$ cat config.mk
export PLATFORM = asap7
export DESIGN_NAME = opc_ext_bus_ctrl
export DESIGN_NICKNAME = d
export VERILOG_FILES = /design/src/rtl/opc_ext_bus_ctrl.sv
export SDC_FILE = /design/constraint.sdc
export NUM_CORES = 1
export LEC_CHECK = 0
export BUFFER_PORTS_ARGS = -buffer_cell BUFx2_ASAP7_75t_R
export CAP_MARGIN = 0
export CORE_AREA = 2.5 2.5 14.6 14.8
export CORNER = BC
export CTS_CLUSTER_SIZE = 30
export DETAILED_ROUTE_END_ITERATION = 12
export DIE_AREA = 0 0 17.1 17.3
export PLACE_DENSITY = 0.49
export SLEW_MARGIN = 5
export SYNTH_ARGS = -nofsm -noshare
export SYNTH_HDL_FRONTEND = slang
export SYNTH_SLANG_ARGS = --single-unit
$ cat constraint.sdc
# times in ps, capacitances in fF
create_clock -name clk -period 194 [get_ports clk]
set_input_delay 29.1 -clock clk [delete_from_list [all_inputs] [get_ports clk]]
set_output_delay 29.1 -clock clk [all_outputs]
set_load 0.5 [all_outputs]
$ cat src/rtl/opc_ext_bus_ctrl.sv
// opc_ext_bus_ctrl: shares one external SRAM port between CPU and debug requesters,
// multiplexing the 11-bit address over 8 pins (high bits on ALE) with a timed strobe.
module opc_ext_bus_ctrl #(
  parameter int WAIT_CYCLES = 2
) (
  input  logic        clk,
  input  logic        rst_n,
  input  logic        cpu_req,
  input  logic        cpu_rnw,
  input  logic [10:0] cpu_addr,
  input  logic [7:0]  cpu_wdata,
  output logic        cpu_ack,
  input  logic        dbg_req,
  input  logic        dbg_rnw,
  input  logic [10:0] dbg_addr,
  input  logic [7:0]  dbg_wdata,
  output logic        dbg_ack,
  output logic [7:0]  rdata,
  output logic        busy,
  output logic [7:0]  ext_a,
  output logic        ext_ale,
  output logic        ext_oe_n,
  output logic        ext_we_n,
  input  logic [7:0]  ext_d_in,
  output logic [7:0]  ext_d_out,
  output logic [7:0]  ext_d_oe
);
  typedef enum logic [1:0] {IDLE, ADDR_HI, STROBE, DONE} state_t;
  localparam logic [3:0] LOAD = 4'(WAIT_CYCLES - 1);
  state_t      state;
  logic        last_cpu, grant_cpu, rnw, pick_cpu;
  logic [10:0] addr, pick_addr;
  logic [7:0]  wdata;
  logic [3:0]  cnt;
  // Round-robin on a tie: the requester that did not win last time goes next.
  assign pick_cpu  = cpu_req & (~dbg_req | ~last_cpu);
  assign pick_addr = pick_cpu ? cpu_addr : dbg_addr;
  assign busy      = state != IDLE;
  always_ff @(posedge clk or negedge rst_n)
    if (!rst_n) begin
      state     <= IDLE;
      last_cpu  <= 1'b0;
      grant_cpu <= 1'b0;
      rnw       <= 1'b1;
      addr      <= '0;
      wdata     <= '0;
      cnt       <= '0;
      cpu_ack   <= 1'b0;
      dbg_ack   <= 1'b0;
      rdata     <= '0;
      ext_a     <= '0;
      ext_ale   <= 1'b0;
      ext_oe_n  <= 1'b1;
      ext_we_n  <= 1'b1;
      ext_d_out <= '0;
      ext_d_oe  <= '0;
    end else begin
      cpu_ack <= 1'b0;
      dbg_ack <= 1'b0;
      case (state)
        IDLE: if (cpu_req | dbg_req) begin
          state     <= ADDR_HI;
          grant_cpu <= pick_cpu;
          last_cpu  <= pick_cpu;
          rnw       <= pick_cpu ? cpu_rnw : dbg_rnw;
          addr      <= pick_addr;
          wdata     <= pick_cpu ? cpu_wdata : dbg_wdata;
          ext_a     <= {5'b0, pick_addr[10:8]};
          ext_ale   <= 1'b1;
        end
        ADDR_HI: begin
          state     <= STROBE;
          cnt       <= LOAD;
          ext_a     <= addr[7:0];
          ext_ale   <= 1'b0;
          ext_oe_n  <= ~rnw;
          ext_we_n  <= rnw;
          ext_d_oe  <= rnw ? 8'h00 : 8'hFF;
          ext_d_out <= rnw ? ext_d_out : wdata;
        end
        STROBE: if (cnt == 4'd0) begin
          state    <= DONE;
          rdata    <= rnw ? ext_d_in : rdata;
          ext_oe_n <= 1'b1;
          ext_we_n <= 1'b1;
          ext_d_oe <= 8'h00;
          cpu_ack  <= grant_cpu;
          dbg_ack  <= ~grant_cpu;
        end else cnt <= cnt - 4'd1;
        DONE: state <= IDLE;
      endcase
    end
endmodule
# Yosys cells after proc, flatten, opt, wreduce, memory -nomap -nowiden
# Cells that the tools add are included.
word_totals:
  reg_bits: 61
  inputBits: 52
  output_inout_bits: 38
  word_cells: 62
op_classes:
  add_sub_neg: 1
  n_eq_ne: 6
  muxes: 22
  n_bitwise: 6
  n_reduce_logical: 12
op_table:
  columns: ["operator", "n"]
  rows:
  - ["two-way mux 8 bit", 4]
  - ["case mux 8 bit (2 select lines)", 2]
  - ["AND reduction 2 bit", 6]
  - ["two-way mux 11 bit", 1]
  - ["case mux 2 bit (4 select lines)", 1]
  - ["case mux 4 bit (2 select lines)", 1]
  - ["two-way mux 1 bit", 7]
  - ["inequality test 2 bit (second input constant)", 3]
  - ["case mux 1 bit (2 select lines)", 3]
  - ["nonzero test 2 bit", 3]
  - ["== test 2 bit (second input constant)", 2]
  - ["zero test 4 bit", 1]
  - ["two-way mux 2 bit", 2]
  - ["two-way mux 4 bit", 1]
  - ["subtractor 4 x 1 -> 4 bit (second input constant)", 1]
  - ["inverter 1 bit", 3]
  - ["AND reduction 3 bit", 1]
  - ["== test 2 x 1 -> 1 bit (second input constant)", 1]
  - ["zero test 2 bit", 1]
  - ["OR 1 bit", 2]
  - ["AND 1 bit", 1]

# Longest topological paths before layout
# Gate-level depths: netlist of run 1.
depth:
  word_depth: 6
  ltp_mapped: 7
  ltp_nobuf: 4

# Worst setup path after synthesis of run 1
# Ideal clock, no wire load.
synth_path:
  path_type: "register to register"
  startpoint: "register cnt[2]"
  endpoint: "register rdata[1]"
  setup_ps: 14.6
  arrival_time_ps: 157.0
  required_time_ps: 179.4
  setup_slack_ps: 22.3
  path_stages_with_launch: 7
  n_path_buf: 2
  period_less_slack_ps: 171.7
  path_cell_list: "DFFASRHQNx1 -> NAND3x2 -> OR5x1 -> BUFx6f -> BUFx12f -> NAND2x1 -> OA21x2"
synth_between:
  elab_chain_len: 2
synth_rtl:
  columns: ["element", "line_no", "source"]
  rows:
  - ["from (decl)", "34", "logic [3:0] cnt;"]
  - ["from (signal assigned)", "89", "end else cnt <= cnt - 4'd1;"]
  - ["zero test 4 bit", "81", "STROBE: if (cnt == 4'd0) begin"]
  - ["AND reduction 3 bit (no source line)", null, null]
  - ["to (signal assigned)", "83", "rdata <= rnw ? ext_d_in : rdata;"]
  - ["to (decl)", "18", "output logic [7:0] rdata,"]
# Every way passes these cells.
# A chain may end at the register's enable or synchronous reset.

# Worst setup path after layout of run 1
layout_path:
  startpoint: "register cnt[2]"
  endpoint: "register rdata[7]"
# Same word-level chain as after synthesis.

==> results.yml, run 1 <==
pwr:
  vdd_ir_drop_max_mv: 5.718
  switching_share_pct: 38.32
  combinationalPowerShare_pct: 47.3
  switching_power_w: 0.0007874
  power.internal_w: 0.001267
  pwr-share-seq_pct: 41.3
  clkPwrFrac_pct: 11.4
  leakage_nw: 23.67
  power_density_nw_per_um2: 37820
outcome:
  status: "finished, final reports clean"
setup_path:
  required_ps: 228
  crit_path_start: "cnt[2]"
  reg2reg_setup_slack_ps: 20
  start_kind: "flip-flop"
  timing.rr.start: "cnt[2]"
  crit_arrival_ps: 208
  crit_end: "rdata[7]"
  rr_worst_depth: 5
  crit_fanout: 16
  worstSetupEndpointType: "flip-flop"
  worst_r2r_endpoint: "rdata[7]"
  worstSetupPathType: "flip-flop to flip-flop"
clocking:
  clk_latency_ps: 46
  cts_tree: "done"
  cts_sinks: 54
  cts_resized: 0
  cts_setup_buffers: 0
  clk_pin_slew_worst_paths_ps: 23
  htreeDepth: 2
  clk_path_buf_depth: 2
  cts_root_buf: "BUFx4"
  numCtsBuffers: 5
yosys:
  seq_area_frac_synth_pct: 49.65
  yosys_warnings: 1
  synth_seq_cells: 54
  synthesis.area_sq_um: 41.23
  postSynthCellCount: 261
  syn_area_per_cell_sq_um: 0.1580
  synth_cell_types: 28
run:
  maxCapViolCount: 0
sta:
  relSlewSlack_pct: 72.06
  finalCritPeriodShare_pct: 89.70
  tightest_slew_ps: 89.42
  tns_ps: 0
  finalHoldViolCount: 0
  fin_skew_ps: 3.791
  setup_viol: 0
  rsz0062_at_grt: "false"
  fin_crit_ps: 174.0
  slew_viol_final: 0
  fmax_mhz: 5746
final_layout:
  layout-drive-gt1-share_pct: 42.86
  fin_nets: 479
  fin_area_sq_um: 54.33
  stdcell_count: 515
  antenna_cells: 0
  synthToLayoutAreaGrowth_pct: 31.75
floorplan:
  dieArea_sq_um: 295.8
  ios: 90
  core_area_sq_um: 143.1
  die_w_um: 17.10
  die_h_um: 17.30
  start_util_pct: 28.82
  core.rowCount: 44
placement:
  place.gp.congestion: 0.5314
  portBuffers: 89
  dp_hpwl_um: 820.7
  place_area_sq_um: 51.58
  dp_cells: 482
global_routing:
  grt_first_pass_wirelength_um: 1627
  grt_pass1_vias: 2978
  track_usage_pct: 4.303
  overflow: 0
  grt_max_degree: 26
route:
  wl_per_cell_um: 2.006
  num_vias: 3001
  drt_wl_total_um: 1033
  wl_m4_um: 101
  ant_nets: 0
  wl_m2_um: 387
  dr.first_iter.drc_count: 42
  firstDrtPassIters: 2
  post-route-drc-count: 0
  vias_per_cell: 5.827
  wl_m3_um: 463
hold_path:
  hold_path_class: "primary input to async pin"
[per-layer routing]
layer | global-route usage (%) | share of wire, % | vias up
M1 | - | - | 1162
M2 | 8.648 | 37 | 1634
M3 | 8.004 | 45 | 147
M4 | 2.224 | 9.8 | 58
M5 | 2.260 | 7.8 | 0
M6 | 0 | 0 | 0
M7 | 0 | 0 | -
[placed cells by master, fill, tap and decap left out, types with 2 or more instances in the layout]
master	count
BUFx3	16
TIEHIx1	54
NAND2x1	13
AND2x2	5
BUFx2	115
BUFx4	5
OR3x1	5
AND3x1	11
DFFASRHQNx1	54
NOR2x1	2
AOI21x1	25
INVx1	36
OR2x2	4
BUFx6f	2
OA21x2	9
OAI22x1	9
INVx2	2
AO21x1	12
AOI211x1	18
OA211x2	21
[synth_stat cells]
master | count | area [sq um]
BUFx2 | 18 | 1.312
AND2x2 | 5 | 0.4374
AOI211x1 | 18 | 3.149
INVx1 | 36 | 1.575
AND4x1 | 1 | 0.1021
TIEHIx1 | 1 | 0.04374
OAI21x1 | 1 | 0.1166
OR3x1 | 5 | 0.4374
NOR2x1 | 2 | 0.1750
AOI21x1 | 25 | 2.916
AO21x1 | 12 | 1.050
NAND2x2 | 1 | 0.1458
BUFx3 | 1 | 0.08748
NAND3x2 | 1 | 0.2916
AND3x1 | 11 | 0.9623
BUFx12f | 1 | 0.2624
DFFASRHQNx1 | 54 | 20.47
OR5x1 | 1 | 0.1166
OR2x2 | 4 | 0.3499
AO22x1 | 1 | 0.1312
BUFx6f | 6 | 0.8748
OA211x2 | 21 | 2.449
NAND2x1 | 13 | 1.137
INVx2 | 2 | 0.1166
AO32x1 | 1 | 0.1166
OA21x2 | 9 | 0.9185
BUFx8 | 1 | 0.1750
OAI22x1 | 9 | 1.312
[final cells by class]
class | count | area, sq um
Timing Repair Buffer | 133 | 10.07
Tap cell | 88 | 2.566
Clock buffer | 6 | 0.7436
Clock inverter | 1 | 0.1021
Sequential cell | 54 | 20.47
Fill cell | 723 | 88.73
Multi-Input combinational cell | 141 | 16.32
Tie cell | 54 | 2.362
Inverter | 38 | 1.691
[per-stage QoR]
stage          total power (W)  utilization, %  hold WS (ps)  worst slack (ps)
4_1_cts               0.002089           37.97         6.407             19.73
2_1_floorplan         0.001617               -         3.308             22.34
3_5_place_dp          0.001847           36.06         38.63             20.88
6_report              0.002055           37.97         6.574             19.97
5_1_grt               0.002156           37.97         5.051             13.97
3_3_place_gp          0.001839           36.06         38.67             24.08
[power groups by stage]
stage	registers (W)	clock network (W)	logic [W]
floorplan	0.000841	0	0.000776
global placement	0.000865	0	0.000973
detailed placement	0.000865	0	0.000982
CTS	0.000852	0.000243	0.000995
global route	0.000863	0.000253	0.00104
finish	0.000849	0.000234	0.000972
[kinds of logic after synthesis]
family / after synthesis / synth area share [%]
compound gates: 97 / 29.49
buf+inv: 65 / 10.68
flops: 54 / 49.65
simple gates: 44 / 10.08
other cells: 1 / 0.1061
[timing repair]
item,CTS,global route
hold endpoints to repair,44,0
endpoints found under the setup margin,0,0
hold buffers,26,0
[worst max-delay path, cell delays in order, from the launching register on]
cell         delay, ps
DFFASRHQNx1         63
NAND3x2             11
OR5x1               33
BUFx3               26
NAND2x1             12
OA21x2              16
[worst min-delay path by stage]
| stage | slack (ps) | depth (start not counted) | to |
|---|---|---|---|
| finish | 7 | 2 | wdata[1] |
| global route | 5 | 3 | ext_a[1] |
| CTS | 6 | 3 | rdata[2] |
| detailed placement | 39 | 1 | ext_a[7] |
| global placement | 39 | 1 | ext_ale |
| floorplan | 3 | 0 | ext_oe_n |
[flip-flops by register name (all words and copies together), names as in the netlist]
register / cells
cpu_ack: 1
dbg_ack: 1
ext_ale: 1
cnt: 4
state: 2
rnw: 1
ext_d_oe: 1
ext_oe_n: 1
ext_we_n: 1
ext_d_out: 8
addr: 8
wdata: 8
rdata: 8
ext_a: 8
grant_cpu: 1
Note: power is estimated with default switching activity, not from simulation.
==> inputs of run 2 (changes only) <==
--- a/config.mk
+++ b/config.mk
@@ -7,12 +7,12 @@
 export LEC_CHECK = 0
 export BUFFER_PORTS_ARGS = -buffer_cell BUFx2_ASAP7_75t_R
 export CAP_MARGIN = 0
-export CORE_AREA = 2.5 2.5 14.6 14.8
+export CORE_AREA = 2.5 2.5 12.2 12.4
 export CORNER = BC
 export CTS_CLUSTER_SIZE = 30
 export DETAILED_ROUTE_END_ITERATION = 12
-export DIE_AREA = 0 0 17.1 17.3
-export PLACE_DENSITY = 0.49
+export DIE_AREA = 0 0 14.7 14.9
+export PLACE_DENSITY = 0.69
 export SLEW_MARGIN = 5
 export SYNTH_ARGS = -nofsm -noshare
 export SYNTH_HDL_FRONTEND = slang
==> results.yml, run 2 (same netlist as run 1, synthesis figures left out) <==
clocking:
  cts_resized: 0
  htreeDepth: 2
  cts_setup_buffers: 0
  clk_pin_slew_worst_paths_ps: 32
  cts_sinks: 54
  ctsHoldBuffers: 23
  numCtsBuffers: 5
  clk_latency_ps: 42
  cts_tree: "done"
  clk_path_buf_depth: 2
  cts_root_buf: "BUFx2"
setup_path:
  worstSetupPathType: "flip-flop to flip-flop"
  cpPeakStageDelay_ps: 56
  worstSetupEndpointType: "flip-flop"
  crit_arrival_ps: 207
  crit_fanout: 6
  required_ps: 224
  crit_buf_inv: 1
  start_kind: "flip-flop"
  crit_family: "simple AND/OR/NAND/NOR gates"
  crit_chain: "BUFx3, AND3x1, AND4x1, OR3x1, AND2x2"
  critPathSlowestCell: "DFFASRHQNx1"
sta:
  slew_viol_final: 0
  fin_crit_ps: 176.5
  rsz0062_at_grt: "false"
  finalCritPeriodShare_pct: 90.97
  finalHoldViolCount: 0
  tns_ps: 0
  fmax_mhz: 5667
  layout_setup_ws_ps: 17.53
  setup_viol: 0
  relSlewSlack_pct: 72.80
  fin_skew_ps: 4.324
  tightest_slew_ps: 87.03
route:
  wl_per_cell_um: 1.984
  drt_wl_total_um: 980
  firstDrtPassIters: 4
  vias_per_cell: 6.170
  num_vias: 3048
  ant_nets: 0
  dr.first_iter.drc_count: 96
  post-route-drc-count: 0
run:
  maxCapViolCount: 0
floorplan:
  die_w_um: 14.70
  core_area_sq_um: 90.83
  dieArea_sq_um: 219.0
  die_h_um: 14.90
  ios: 90
  start_util_pct: 45.39
  core.rowCount: 35
global_routing:
  grt_first_pass_wirelength_um: 1519
  track_usage_pct: 5.379
  overflow: 0
  grt_max_degree: 24
  grt_pass1_vias: 2859
placement:
  dp_hpwl_um: 785.4
  dp_slack_ps: 21.15
  place.gp.congestion: 0.5420
  portBuffers: 89
pwr:
  power_density_nw_per_um2: 37490
  vdd_ir_drop_max_mv: 9.903
  leakage_nw: 23.25
final_layout:
  layout_commonest_cell: "BUFx2"
  fin_util_pct: 58.76
  antenna_cells: 0
  fin_nets: 476
  layout-drive-gt1-share_pct: 42.45
  final_cell_mix: "BUFx2 (119), DFFASRHQNx1 (54), TIEHIx1 (54)"
  synthToLayoutAreaGrowth_pct: 29.46
hold_path:
  hold_path_class: "primary input to flip-flop"
outcome:
  status: "finished, final reports clean"
==> run 2: cell types whose count changed in the layout (fill, tap and decap cells not counted) <==
cell and delta:
INVx3 +1, BUFx6f +1, BUFx4 -5, BUFx2 +4, BUFx3 -3, INVx5 -1
BUFx12 -1, BUFx8 +1
==> run 2: cell type report <==
type,instances,area (sq um)
repair buffers,130,9.885
fillers,502,37.46
clock inverters,1,0.07290
clock buffers,6,0.5395
inverters,38,1.691
multi-input cells,141,16.32
well taps,70,2.041
tie cells,54,2.362
flip-flops and latches,54,20.47
==> run 2: final timing paths <==
kind | end | from | slack, ps | cells after the start
setup / recovery | ext_we_n | cnt[0] | 18 | 5
hold / removal | rnw | dbg_rnw | 3 | 3
setup reg to reg | ext_we_n | cnt[0] | 18 | 5
hold reg to reg | ext_ale | ext_ale | 38 | 1
max in group asynchronous | cnt[0] | rst_n | 130 | 3
min in group asynchronous | wdata[6] | rst_n | 5 | 2
==> run 2: metal layers <==
layer	global-route usage (%)	routed length, um	vias up
M7	0	0	-
M6	0	0	0
M5	2.489	70	0
M4	3.717	131	50
M3	9.787	442	186
M2	10.63	335	1656
M1	-	-	1156
==> run 2: worst min-delay path, stage by stage <==
cell	delay [ps]
BUFx2	11
AOI211x1	12
AOI21x1	7
==> run 2: per-stage QoR <==
step / total power [W] / hold WS [ps] / cells / instance area (sq um)
finish: 0.002001 / 2.801 / 494 / 53.38
global route: 0.002086 / 0.9195 / 494 / 53.38
CTS: 0.002020 / 0.2906 / 492 / 53.23
detailed placement: 0.001832 / 38.63 / 462 / 50.94
global placement: 0.001818 / 38.37 / 462 / 50.94
floorplan: 0.001617 / 3.308 / 314 / 43.55
==> run 2: report_power, final <==
group          internal [W]  switching (W)
clock network     0.0000617       0.000125
logic              0.000466       0.000498
registers          0.000696       0.000155
total               0.00122       0.000778
==> inputs of run 3 (changes only) <==
--- a/config.mk
+++ b/config.mk
@@ -12,7 +12,7 @@
 export CTS_CLUSTER_SIZE = 30
 export DETAILED_ROUTE_END_ITERATION = 12
 export DIE_AREA = 0 0 14.7 14.9
-export PLACE_DENSITY = 0.69
+export PLACE_DENSITY = 0.7
 export SLEW_MARGIN = 5
 export SYNTH_ARGS = -nofsm -noshare
 export SYNTH_HDL_FRONTEND = slang
==> results.yml, run 3 (same netlist as run 1, synthesis figures left out) <==
clocking:
  clk_pin_slew_worst_paths_ps: 34
  cts_setup_buffers: 0
  clk_latency_ps: 43
  clk_path_buf_depth: 2
  numCtsBuffers: 5
  cts_root_buf: "BUFx2"
  htreeDepth: 2
  cts_sinks: 54
  ctsHoldBuffers: 26
  cts_resized: 0
  cts_tree: "done"
setup_path:
  crit_fanout: 16
  crit_chain: "OR5x1, BUFx3, NAND2x1, OA21x2"
  worstSetupEndpointType: "flip-flop"
  crit_family: "flip-flops"
  crit_arrival_ps: 213
  crit_path_start: "state[1]"
  critPathSlowestCell: "DFFASRHQNx1"
  start_kind: "flip-flop"
  timing.rr.start: "state[1]"
  worstSetupPathType: "flip-flop to flip-flop"
  crit_buf_inv: 1
  required_ps: 225
  cpPeakStageDelay_ps: 73
sta:
  fmax_mhz: 5506
  whs_ps: 2.968
  finalCritPeriodShare_pct: 93.62
  setup_viol: 0
  tightest_slew_ps: 111.6
  fin_skew_ps: 4.286
  finalHoldViolCount: 0
  relSlewSlack_pct: 65.13
  tns_ps: 0
  rsz0062_at_grt: "false"
  slew_viol_final: 0
  fin_crit_ps: 181.6
floorplan:
  die_w_um: 14.70
  core.rowCount: 35
  ios: 90
  die_h_um: 14.90
  core_area_sq_um: 90.83
  start_util_pct: 45.39
  dieArea_sq_um: 219.0
global_routing:
  grt_max_degree: 30
  grt_first_pass_wirelength_um: 1501
  grt_pass1_vias: 2872
  overflow: 0
  track_usage_pct: 5.330
final_layout:
  fin_nets: 475
  filler_cell_count: 532
  seq_area_sq_um: 20.47
  synthToLayoutAreaGrowth_pct: 29.81
  final_cell_mix: "BUFx2 (120), DFFASRHQNx1 (54), TIEHIx1 (54)"
  layout-drive-gt1-share_pct: 42.45
  layout_commonest_cell: "BUFx2"
  multi_input_area_sq_um: 16.32
  antenna_cells: 0
route:
  firstDrtPassIters: 4
  vias_per_cell: 6.200
  post-route-drc-count: 0
  drt_wl_total_um: 964
  dr.first_iter.drc_count: 78
  num_vias: 3063
  wl_per_cell_um: 1.951
  ant_nets: 0
pwr:
  vdd_ir_drop_max_mv: 7.653
  leakage_nw: 23.39
  power_density_nw_per_um2: 37950
placement:
  dp_hpwl_um: 770.7
  portBuffers: 89
  place.gp.congestion: 0.5308
outcome:
  status: "finished, final reports clean"
run:
  maxCapViolCount: 0
hold_path:
  hold_path_class: "primary input to async pin"
-- run 3: worst register-to-register path: cells and delay by family, from the launching register on --
| kind | cells | stage delay, ps |
|---|---|---|
| buffers and inverters | 1 | 25 |
| AOI/OAI and AO/OA | 1 | 17 |
| and+or+nand+nor | 2 | 56 |
| DFF | 1 | 73 |
-- run 3: stage by stage --
| stage | util [%] | instance area, sq um | std cells | total power (W) | setup WS, ps |
|---|---|---|---|---|---|
| 3_5_place_dp | 55.89 | 50.77 | 460 | 0.001818 | 18.64 |
| 5_1_grt | 58.92 | 53.52 | 494 | 0.002122 | 6.076 |
| 3_3_place_gp | 55.89 | 50.77 | 460 | 0.001804 | 21.30 |
| 4_1_cts | 58.92 | 53.52 | 494 | 0.002050 | 14.10 |
| 2_1_floorplan | - | 43.55 | 314 | 0.001617 | 22.34 |
| 6_report | 58.92 | 53.52 | 494 | 0.002031 | 12.37 |
-- run 3: report_power, final --
group          leakage (nW)  internal (W)  switching, W
Sequential             6.38      0.000696      0.000169
Clock                 0.663     0.0000977      0.000134
Combinational          16.3      0.000457      0.000478
-- run 3: worst paths after layout --
path	cells after the start	slack, ps	end
hold reg to reg	1	38	ext_a[6]
min in group clk	3	7	rdata[0]
hold / removal	2	3	wdata[4]
setup reg to reg	4	12	rdata[6]
setup / recovery	4	12	rdata[6]
max in group asynchronous	3	125	ext_a[3]
-- run 3: layout make-up --
class	instances	area share, %
tie cells	54	4.413
clock inverters	1	0.1634
inverters	38	3.160
flip-flops and latches	54	38.25
repair buffers	129	18.28
clock buffers	7	1.444
well taps	70	3.814
multi-input cells	141	30.48
-- run 3: layer usage --
layer,track usage [%],wire (um),up-vias
M1,-,-,1155
M2,10.39,312,1666
M3,9.626,444,182
M4,3.444,122,60
M5,2.976,85,0
M6,0,0,0
M7,0,0,-
